## src/rtl/c_hazard_unit.sv

```systemverilog
// Hazard controller for the five-stage core: operand forwarding, load-use and
// branch handling, multi-cycle MDU sequencing and data-memory wait-state freezes.
module c_hazard_unit #(
    parameter int MDU_CYCLES = 4
) (
    input  logic       clk,
    input  logic       reset,
    input  logic [4:0] Rs1_D,
    input  logic [4:0] Rs2_D,
    input  logic [4:0] Rs1_E,
    input  logic [4:0] Rs2_E,
    input  logic [4:0] Rd_E,
    input  logic [4:0] Rd_M,
    input  logic [4:0] Rd_W,
    input  logic       RegWrite_M,
    input  logic       RegWrite_W,
    input  logic       ResultSrcb0_E,
    input  logic       PCSrc_E,
    input  logic       MduOp_E,
    input  logic       MemReq_M,
    input  logic       MemReady_M,
    output logic       StallF,
    output logic       StallD,
    output logic       StallE,
    output logic       StallM,
    output logic       FlushD,
    output logic       FlushE,
    output logic       FlushM,
    output logic       FlushW,
    output logic [1:0] ForwardA_E,
    output logic [1:0] ForwardB_E,
    output logic       MduStart_E,
    output logic       MduBusy
);

    localparam logic [0:0] RUN      = 1'b0;
    localparam logic [0:0] MDU_BUSY = 1'b1;
    localparam logic       MULTI    = (MDU_CYCLES > 1);
    // Busy cycles remaining after the first one; the final busy cycle sees cnt==0.
    localparam logic [3:0] CNT_LOAD = 4'(MDU_CYCLES - 2);

    logic [0:0] state;
    logic [3:0] cnt;
    logic       memstall;
    logic       lduse;
    logic       mdustall;
    logic       in_run;
    logic       in_busy;

    assign in_run   = (state == RUN);
    assign in_busy  = (state == MDU_BUSY);
    assign memstall = MemReq_M & ~MemReady_M;
    assign lduse    = ResultSrcb0_E & (Rd_E != 5'd0) & ((Rd_E == Rs1_D) | (Rd_E == Rs2_D));
    assign mdustall = (in_run & MduOp_E & MULTI) | (in_busy & (cnt != 4'd0));

    // Forwarding ignores stalls and reset; M is newer than W so it wins.
    always_comb begin
        ForwardA_E = 2'b00;
        if (RegWrite_M && (Rd_M != 5'd0) && (Rd_M == Rs1_E))
            ForwardA_E = 2'b10;
        else if (RegWrite_W && (Rd_W != 5'd0) && (Rd_W == Rs1_E))
            ForwardA_E = 2'b01;
    end

    always_comb begin
        ForwardB_E = 2'b00;
        if (RegWrite_M && (Rd_M != 5'd0) && (Rd_M == Rs2_E))
            ForwardB_E = 2'b10;
        else if (RegWrite_W && (Rd_W != 5'd0) && (Rd_W == Rs2_E))
            ForwardB_E = 2'b01;
    end

    always_comb begin
        StallF = 1'b0;
        StallD = 1'b0;
        StallE = 1'b0;
        StallM = 1'b0;
        FlushD = 1'b0;
        FlushE = 1'b0;
        FlushM = 1'b0;
        FlushW = 1'b0;
        if (!reset) begin
            if (memstall) begin
                StallF = 1'b1;
                StallD = 1'b1;
                StallE = 1'b1;
                StallM = 1'b1;
                FlushW = 1'b1;
            end else if (mdustall) begin
                StallF = 1'b1;
                StallD = 1'b1;
                StallE = 1'b1;
                FlushM = 1'b1;
            end else if (PCSrc_E) begin
                FlushD = 1'b1;
                FlushE = 1'b1;
            end else if (lduse) begin
                StallF = 1'b1;
                StallD = 1'b1;
                FlushE = 1'b1;
            end
        end
    end

    assign MduStart_E = ~reset & in_run & MduOp_E & ~memstall;
    assign MduBusy    = ~reset & in_busy;

    // A memory wait freezes the sequencer, so an op entering E is not recognised yet.
    always_ff @(posedge clk) begin
        if (reset) begin
            state <= RUN;
            cnt   <= 4'd0;
        end else if (!memstall) begin
            case (state)
                RUN: begin
                    if (MduOp_E && MULTI) begin
                        state <= MDU_BUSY;
                        cnt   <= CNT_LOAD;
                    end
                end
                MDU_BUSY: begin
                    if (cnt != 4'd0)
                        cnt <= cnt - 4'd1;
                    else
                        state <= RUN;
                end
                default: begin
                    state <= RUN;
                    cnt   <= 4'd0;
                end
            endcase
        end
    end

endmodule
```

## config.mk

```make
export PLATFORM = asap7
export DESIGN_NAME = c_hazard_unit
export DESIGN_NICKNAME = d
export VERILOG_FILES = /design/src/rtl/c_hazard_unit.sv
export SDC_FILE = /design/constraint.sdc
export NUM_CORES = 1
export LEC_CHECK = 0
export BUFFER_PORTS_ARGS = -buffer_cell BUFx2_ASAP7_75t_R
export CELL_PAD_IN_SITES_DETAIL_PLACEMENT = 0
export CELL_PAD_IN_SITES_GLOBAL_PLACEMENT = 2
export CORE_MARGIN = 3
export CORE_UTILIZATION = 28
export CORNER = BC
export CTS_BUF_LIST = BUFx2_ASAP7_75t_R
export DETAILED_ROUTE_END_ITERATION = 16
export PLACE_DENSITY = 0.95
export RECOVER_POWER = 50
export SLEW_MARGIN = 30
export SYNTH_ARGS = -nofsm -noshare
export SYNTH_HDL_FRONTEND = slang
export SYNTH_SLANG_ARGS = --single-unit
```

## constraint.sdc

```tcl
# times in ps, capacitances in fF
create_clock -name clk -period 340 [get_ports clk]
set_input_delay 17 -clock clk [delete_from_list [all_inputs] [get_ports clk]]
set_output_delay 17 -clock clk [all_outputs]
set_load 1 [all_outputs]
```

# After elaboration in Yosys (flattened, before gate mapping)
# Cells that the tools add are included.
dict set report classes {
  addsub 1
  eq_ne 8
  mux 30
  bitwise_logic 15
  n_reduce_logical 11
}
# operator n
set op_table {}
lappend op_table {{5-bit == test} 6}
lappend op_table {{1-bit two-way mux} 24}
lappend op_table {{5-bit nonzero test} 3}
lappend op_table {{1-bit bitwise AND} 9}
lappend op_table {{4-bit two-way mux} 2}
lappend op_table {{4-bit case mux with 2 select lines} 1}
lappend op_table {{1-bit logical AND} 6}
lappend op_table {{2-bit two-way mux} 2}
lappend op_table {{1-bit inverter} 4}
lappend op_table {{4-bit nonzero test} 1}
lappend op_table {{4-bit by 1-bit subtractor with 4-bit output, second input constant} 1}
lappend op_table {{3-bit AND reduction} 1}
lappend op_table {{2-bit by 1-bit != test with 1-bit output, second input constant} 1}
lappend op_table {{2-bit != test, second input constant} 1}
lappend op_table {{1-bit OR} 2}
lappend op_table {{1-bit case mux with 2 select lines} 1}
dict set report totals {
  regBits 5
  in_bits 44
}

# Depth between registers and ports, before layout
# Gate-level depths: netlist (run 1).
dict set report depth {
  word_depth 8
  ltp_mapped 6
}

# Worst setup path before layout (run 1)
# OpenSTA, ideal clock, no wires.
dict set report synth_timing {
  path_type {register to output}
  from {register cnt[0]}
  to {output StallF}
  arrival_time_ps 150.3
  required_ps 323.0
  path_slack_ps 172.7
  path_stages_with_launch 6
  cell_sequence {DFFHQNx1 > AND4x2 > NAND2x2 > AO22x2 > AO22x1 > BUFx2}
}
dict set report synth_between {
  elab_chain_cells 6
}
# item line
set synth_rtl {}
lappend synth_rtl {{start: declaration} 43} ;# logic [3:0] cnt;
lappend synth_rtl {{start signal: assignment} 123} ;# cnt <= cnt - 4'd1;
lappend synth_rtl {{4-bit nonzero test} 54} ;# assign mdustall = (in_run & MduOp_E & MULTI) | (in_busy & (cnt != 4'd0));
lappend synth_rtl {{1-bit bitwise AND} 54}
lappend synth_rtl {{1-bit OR} 54}
lappend synth_rtl {{1-bit two-way mux (3 in series)} --}
lappend synth_rtl {{end: declaration} 22} ;# output logic StallF,
# Every way passes these cells.

# Worst setup path in the final report (run 1)
dict set report layout_timing {
  from {register cnt[0]}
  to {output StallD}
}
dict set report layout_between {
  elab_chain_cells 6
}
# item line
set layout_rtl {}
lappend layout_rtl {{4-bit nonzero test} 54}
lappend layout_rtl {{1-bit bitwise AND} 54}
lappend layout_rtl {{1-bit OR} 54}
lappend layout_rtl {{1-bit two-way mux} 89} ;# end else if (mdustall) begin
lappend layout_rtl {{1-bit two-way mux} 83} ;# if (memstall) begin
lappend layout_rtl {{1-bit two-way mux} 82} ;# if (!reset) begin
lappend layout_rtl {{end: declaration} 23} ;# output logic StallD,
# Every way passes these cells.

==> out/results.txt, run 1 <==
status: finished clean
clk_skew: 0.894 ps
DRT iter0 DRCs: 26
worst path bufs/invs: 1
n_diodes: 0
Gate power share: 55.3%
measured slew at the worst slew-check pin: 48.1 ps
crit path cell chain: AND4x2, NAND2x1, AO22x2, AO22x1, BUFx2
Clk pwr share: 20.7%
slack of the critical path: 135 ps
Post-CTS Setup Inserts: 0
Pwr per Cell Area: 6730 mW/mm2
CTS clock-pin slew for the worst setup and hold paths: 9 ps
Final Hold Viols: 0
# setup viols final: 0
routed len/inst: 2.13 um
hold_ws: 13.1 ps
nets@finish: 198
IO Count: 58
Clk Latency, worst-skew pair: 26 ps
GPL Wtd Cong: 0.505
fin. max-slew vios: 0
post-DP HPWL: 403 um
pin count of the biggest net entering global routing: 8
pre-CTS setup slack: 168 ps
RSZ-0062 raised after global routing: no
Period minus WS final: 205 ps
global-route wire length before repair: 623 um
Crit path max-delay family: flip-flops
cell at the slowest stage of the critical path: DFFHQNx1
Die Footprint: 158 um2
Tot GR Track Use: 3.17%
H-tree levels: 1
#FFs+latches synth: 5
Worst slew margin: 85.0%
unique cell type count in the Yosys netlist: 28
die width: 12.6 um
Worst Setup Start Kind: flop
first-pass detailed-route iteration total: 2
DIE HEIGHT: 12.6 um
cts repair resizes: 0
DRT Wirelength: 423 um
WP data required: 323 ps
Syn-to-layout area delta: 45.6%
cts bufs inserted: 3
residual DRC count: 0
critical path class: flop to primary output
Via Count: 1098
antenna-violating nets left: 0
hold_buf cts: 0
Net Sw Power: 36.8 uW
initial core utilization: 29.9%
HP Class: primary input to flop
CTS Root Cell: BUFx2
routed vias/inst: 5.52
syn_nets: 139
Clock Path Buffers: 2
Highest Clock Rate: 4880 MHz
Syn Area/Cell: 0.127 um2
Pleak: 0.0117 uW
synth warn: 1
Worst Path Arrival: 188 ps
setup tns final: 0 ps
Yosys top cell area share: 40.0%
vias in the first global route: 1126
CTS tree: built
Synth area leaders: XNOR2x2 40%, DFFHQNx1 12%, AND5x1 5.8%, NAND2x1 5.1%, AND4x1 3.4%
CP max stage delay: 52 ps
# rows: 23
Seq pwr share: 24.0%
Mapped Area: 12.0 um2
maxcap violations: 0
crit path max fanout: 7
Max IR drop VDD: 0.00151 V
core footprint: 40.2 um2
Synth area leader: XNOR2x2
Tot Pwr: 118 uW
GRT overflow: 0
PortBufs: 57
Mapped Cells: 95
CTS Sinks: 5
critical path capture point type: primary output
sequential fraction of the synthesis area: 12.1%
Int Pwr: 81.0 uW
final period utilization: 60.3%
Sw Share: 31.2%
fraction of layout cells with a size suffix above 1: 67.3%
## registers in the layout (all words and copies together), names as in the netlist
register	cells
cnt	4
in_busy	1
## cells in the final DEF, fill, tap and decap left out
| master | n |
|---|---|
| NOR2x1 | 2 |
| AO22x2 | 1 |
| OR3x1 | 1 |
| OAI22x1 | 1 |
| AND2x2 | 3 |
| OR2x2 | 1 |
| OAI21x1 | 1 |
| AO21x1 | 3 |
| AOI211x1 | 1 |
| OA21x2 | 3 |
| OR4x1 | 2 |
| OR5x1 | 1 |
| INVx1 | 8 |
| AOI21x1 | 1 |
| AND5x1 | 6 |
| XNOR2x2 | 30 |
| NAND2x1 | 8 |
| OA211x2 | 3 |
| AO22x1 | 1 |
| AND4x2 | 1 |
| DFFHQNx1 | 5 |
| AOI22x1 | 1 |
| AND4x1 | 4 |
| AND3x1 | 4 |
| BUFx2 | 61 |
## synth_stat cells, drive strengths merged
cell type,instances
OA21,3
AND3,4
OR5,1
BUF,3
NAND2,8
AOI22,1
AND2,3
OR3,1
AND5,6
XNOR2,30
AOI21,1
OAI22,1
AOI211,1
OA211,3
AND4,5
NOR2,2
DFFHQN,5
OR4,2
AO21,3
OR2,1
OAI21,1
AO22,2
INV,8
## power by group through the flow
stage | sequential (uW) | clock [uW] | combinational (uW)
after floorplan | 27.5 | 0 | 45.4
after global placement | 28.8 | 0 | 65.9
after detailed placement | 29.0 | 0 | 66.3
after CTS | 28.4 | 24.8 | 66.4
after global routing | 28.5 | 25.7 | 67.9
final | 28.3 | 24.4 | 65.2
## cells by family (layout without fill, tap and decap cells)
logic type | count (synthesis) | after routing | synth area share [%]
AO/OA/AOI/OAI | 16 | 16 | 15.8
XOR/XNOR | 30 | 30 | 40.0
buffers and inverters | 11 | 69 | 4.97
flip-flops | 5 | 5 | 12.1
AND/OR/NAND/NOR | 33 | 33 | 27.2
## cell type report
cell class,instances,area (um2)
clock buffer,4,0.292
fill,211,22.7
inverter,8,0.350
multi-input combinational,79,9.91
sequential,5,1.46
tap,46,1.34
timing repair buffer,57,4.16
## metal layers
| layer | GRT usage, % | up-vias | wire [um] |
|---|---|---|---|
| M2 | 4.56 | 541 | 116 |
| M7 | 0 | - | 0 |
| M6 | 0 | 0 | 0 |
| M5 | 2.62 | 0 | 50 |
| M3 | 4.34 | 83 | 140 |
| M4 | 4.78 | 21 | 116 |
| M1 | - | 453 | - |
## worst paths after layout
check / from / endpoint / slack [ps] / cells after the start
setup reg to reg: in_busy / cnt[2] / 179 / 4
setup / recovery: cnt[0] / StallD / 135 / 5
hold reg to reg: cnt[3] / cnt[3] / 34 / 1
hold / removal: reset / cnt[1] / 13 / 3
## through the flow
step / utilization, % / std cells / cell area, um2
after floorplan: - / 95 / 12.0
after global placement: 43.0 / 195 / 17.3
after detailed placement: 43.0 / 195 / 17.3
after CTS: 43.7 / 199 / 17.6
after global routing: 43.5 / 199 / 17.5
final: 43.5 / 199 / 17.5
## worst reg2reg max path, delay by kind of cell, from the launching register on
| kind | cells | stage delay, ps |
|---|---|---|
| and+or+nand+nor | 2 | 61 |
| DFF | 1 | 55 |
| buffers and inverters | 1 | 20 |
| AOI/OAI and AO/OA | 1 | 17 |
Note: power is estimated with default switching activity, not from simulation.
==> run 2, diff against run 1 <==
CORE_UTILIZATION = 26   (was 28)
PLACE_DENSITY = 0.92   (was 0.95)
clock period = 200 ps   (was 340 ps; I/O delays follow)
==> run 2 against run 1 <==
Compared with the run above:
- clock power increased by 77%
- final cell count increased by 1.5%
- setup slack got worse by 130 ps
- flip-flop and latch count unchanged
- sequential share of layout area decreased by 0.10 points
- first-iteration DRC count decreased by 12%
- count of clock-buffer cells in the layout unchanged
- utilization decreased by 3.0 points
- design area increased by 1.2%
- sequential power increased by 67%
- global-route usage about the same
- largest power group unchanged
- highest routed layer unchanged
==> out/results.txt, run 2 (same netlist as run 1, synthesis figures left out) <==
CTS clock-pin slew for the worst setup and hold paths: 10 ps
Highest Clock Rate: 5220 MHz
fin. max-slew vios: 0
cts bufs inserted: 3
Syn-to-layout area delta: 47.4%
critical path class: flop to primary output
most common cell after layout, fill and taps aside: BUFx2
most frequent cells in the layout: 61 x BUFx2, 30 x XNOR2x2, 7 x NAND2x1, 7 x INVx1, 6 x AND5x1
CTS Root Cell: BUFx2
area of placed instances: 17.4 um2
clk_skew: 1.45 ps
# placed instances: 198
Final Cell Area: 17.7 um2
Worst Setup Start Kind: flop
Clock Path Buffers: 2
global-route wire length before repair: 634 um
setup tns final: 0 ps
die width: 12.8 um
fin cells: 202
antenna-violating nets left: 0
status: finished clean
RSZ-0062 raised after global routing: no
routed len/inst: 2.10 um
# rows: 24
first-pass detailed-route iteration total: 2
Worst Path Arrival: 181 ps
Top reg by flops: cnt
maxcap violations: 0
PortBufs: 57
Clk Latency, worst-skew pair: 27 ps
Finished Core Util: 40.5%
WP data required: 190 ps
initial core utilization: 27.5%
GRT overflow: 0
post-DP HPWL: 405 um
DRT Wirelength: 424 um
GPL Wtd Cong: 0.513
# setup viols final: 0
Max IR drop VDD: 0.00209 V
fraction of layout cells with a size suffix above 1: 68.8%
pin count of the biggest net entering global routing: 8
vias in the first global route: 1194
cts repair resizes: 0
Via Count: 1115
Reg area: 1.46 um2
final period utilization: 95.7%
Final Hold Viols: 0
hold_buf cts: 0
measured slew at the worst slew-check pin: 51.5 ps
Tot GR Track Use: 3.13%
Die Footprint: 164 um2
Period minus WS final: 191 ps
Pleak: 0.0119 uW
multi-input logic area: 9.97 um2
residual DRC count: 0
crit path max fanout: 7
core footprint: 43.7 um2
fillers: 230
Worst slew margin: 83.9%
IO Count: 58
CTS tree: built
H-tree levels: 1
n_diodes: 0
Tot Pwr: 205 uW
nets@finish: 199
HP Class: primary input to flop
CTS Sinks: 5
Pwr per Cell Area: 11500 mW/mm2
DIE HEIGHT: 12.8 um
critical path capture point type: primary output
routed vias/inst: 5.52
DRT iter0 DRCs: 23
max reg flops: 4
Post-CTS Setup Inserts: 0
-- run 2: cell count changes in the layout (fill, tap and decap cells not counted) --
| cell | change |
|---|---|
| INVx1 | -1 |
| INVx2 | +1 |
| NAND2x2 | +1 |
| BUFx3 | +1 |
| NAND2x1 | -1 |
-- run 2: critical path, cell delays in order (launching register included) --
cell and delay (ps):
DFFHQNx1 48, AND4x2 33, NAND2x2 12, AO22x2 23
AO22x1 21, BUFx2 15
-- run 2: report_power, final --
part / internal [uW] / switching (uW)
registers: 42.5 / 4.87
logic: 70.1 / 43.9
clock network: 26.2 / 17.1
total: 139 / 65.9
-- run 2: final timing paths --
| check | end | startpoint | slack (ps) | cells past startpoint |
|---|---|---|---|---|
| max reg2reg | cnt[2] | in_busy | 51 | 4 |
| min | cnt[1] | reset | 5 | 3 |
| min reg2reg | cnt[3] | cnt[3] | 33 | 1 |
| max | StallD | cnt[2] | 9 | 5 |
-- run 2: metal layers --
metal	routed length, um	vias to the layer above	global-route usage (%)
M6	0	0	0
M4	127	24	5.22
M1	-	455	-
M5	44	0	2.16
M2	109	555	4.29
M3	143	81	4.41
M7	0	-	0
-- run 2: layout make-up --
| cell class | instances | area share (%) |
|---|---|---|
| clock buffers | 4 | 1.64 |
| inverters | 8 | 2.06 |
| multi-input cells | 79 | 56.2 |
| flip-flops and latches | 5 | 8.22 |
| well taps | 48 | 7.89 |
| repair buffers | 58 | 23.9 |
-- run 2: per-stage QoR --
stage | hold slack [ps] | worst slack [ps]
6_report | 5.09 | 8.58
5_1_grt | 5.51 | 2.47
4_1_cts | 4.87 | 9.12
3_5_place_dp | 33.4 | 40.4
3_3_place_gp | 33.4 | 41.5
2_1_floorplan | 15.1 | 39.7
==> run 3, diff against run 2 <==
BUFFER_PORTS_ARGS = unset   (was -buffer_cell BUFx2_ASAP7_75t_R)
CORE_UTILIZATION = 36   (was 26)
DONT_BUFFER_PORTS = 1   (was unset)
PLACE_DENSITY = 0.91   (was 0.92)
==> run 3 against run 2 <==
Compared with the run above:
- flip-flop and latch count is the same
- via count shrank 20%
- worst hold slack got worse by 3.4 ps
- final cell count decreased by 32%
- critical path type unchanged
- critical endpoint unchanged
- largest cell class unchanged
- largest power group unchanged
==> out/results.txt, run 3 (same netlist as run 1, synthesis figures left out) <==
status: finished clean
setup tns final: 0 ps
first-pass detailed-route iteration total: 5
pin count of the biggest net entering global routing: 8
HP Class: primary input to flop
WP data required: 190 ps
fin. max-slew vios: 0
H-tree levels: 1
PortBufs: 0
residual DRC count: 0
Pleak: 0.00915 uW
fin cells: 138
Clock Path Buffers: 2
fillers: 158
DIE HEIGHT: 11.8 um
GPL Wtd Cong: 0.492
Final Cell Area: 13.3 um2
hold_buf cts: 1
DRT Wirelength: 376 um
Syn-to-layout area delta: 10.9%
# rows: 20
most frequent cells in the layout: 30 x XNOR2x2, 8 x NAND2x1, 7 x INVx1
IO Count: 58
routed vias/inst: 6.47
Max IR drop VDD: 0.00812 V
area of placed instances: 13.0 um2
critical path capture point type: primary output
core footprint: 30.9 um2
post-DP HPWL: 350 um
pre-CTS setup slack: 46.4 ps
antenna-violating nets left: 0
Period minus WS final: 187 ps
Die Footprint: 139 um2
CTS Sinks: 5
n_diodes: 0
DRT iter0 DRCs: 13
die width: 11.8 um
Post-CTS Setup Inserts: 0
RSZ-0062 raised after global routing: no
# setup viols final: 0
Worst Setup Start Kind: flop
nets@finish: 143
clk_skew: 1.11 ps
Highest Clock Rate: 5350 MHz
cts repair resizes: 0
GRT overflow: 0
global-route wire length before repair: 527 um
CTS Root Cell: BUFx2
cts bufs inserted: 3
critical path class: flop to primary output
initial core utilization: 38.9%
vias in the first global route: 912
slack of the critical path: 13.2 ps
Tot GR Track Use: 3.19%
Pwr per Cell Area: 12600 mW/mm2
crit path max fanout: 7
CTS tree: built
routed len/inst: 2.72 um
CTS clock-pin slew for the worst setup and hold paths: 9 ps
Worst Path Arrival: 177 ps
Top reg by flops: cnt
Via Count: 893
final period utilization: 93.4%
Clk Latency, worst-skew pair: 27 ps
Final Hold Viols: 0
measured slew at the worst slew-check pin: 41.1 ps
hold_ws: 1.73 ps
# placed instances: 133
fraction of layout cells with a size suffix above 1: 50.0%
Worst slew margin: 87.2%
max reg flops: 4
maxcap violations: 0
most common cell after layout, fill and taps aside: XNOR2x2
run 3: changes by cell type in the layout (fill, tap and decap cells not counted):
cell / before / now
BUFx2: 61 / 6
NAND2x1: 7 / 8
BUFx3: 1 / 0
NAND2x2: 1 / 0
run 3: worst max-delay path, stage by stage (launching register included):
cell,delay (ps)
DFFHQNx1,52
AND4x2,30
NAND2x1,17
AO22x2,27
AO22x1,23
run 3: layer usage:
metal	global-route usage [%]	routed length, um
M7	0	0
M6	0	0
M5	4.83	106
M4	3.08	59
M2	3.31	70
M3	5.22	138
run 3: cell type report:
cell class                 instances  area [um2]  area share (%)
multi-input combinational         79        9.91            74.3
sequential                         5        1.46            10.9
tap                               40        1.17            8.74
inverter                           8       0.365            2.73
clock buffer                       4       0.292            2.19
timing repair buffer               2       0.146            1.09
run 3: final timing paths:
path | from | to | slack (ps) | cells past startpoint
max | cnt[0] | StallD | 13 | 4
min reg2reg | cnt[3] | cnt[3] | 34 | 1
max reg2reg | cnt[0] | in_busy | 44 | 4
min | MemReq_M | in_busy | 2 | 2
run 3: where the power goes:
group	switching [uW]	internal (uW)	total [uW]
logic	27.6	51.1	78.8
clock network	16.0	26.2	42.1
registers	4.10	42.5	46.6
run 3: through the flow:
stage	total power (uW)	util [%]
2_1_floorplan	124	-
3_3_place_gp	127	42.2
3_5_place_dp	128	42.2
4_1_cts	171	43.4
5_1_grt	173	43.2
6_report	168	43.2
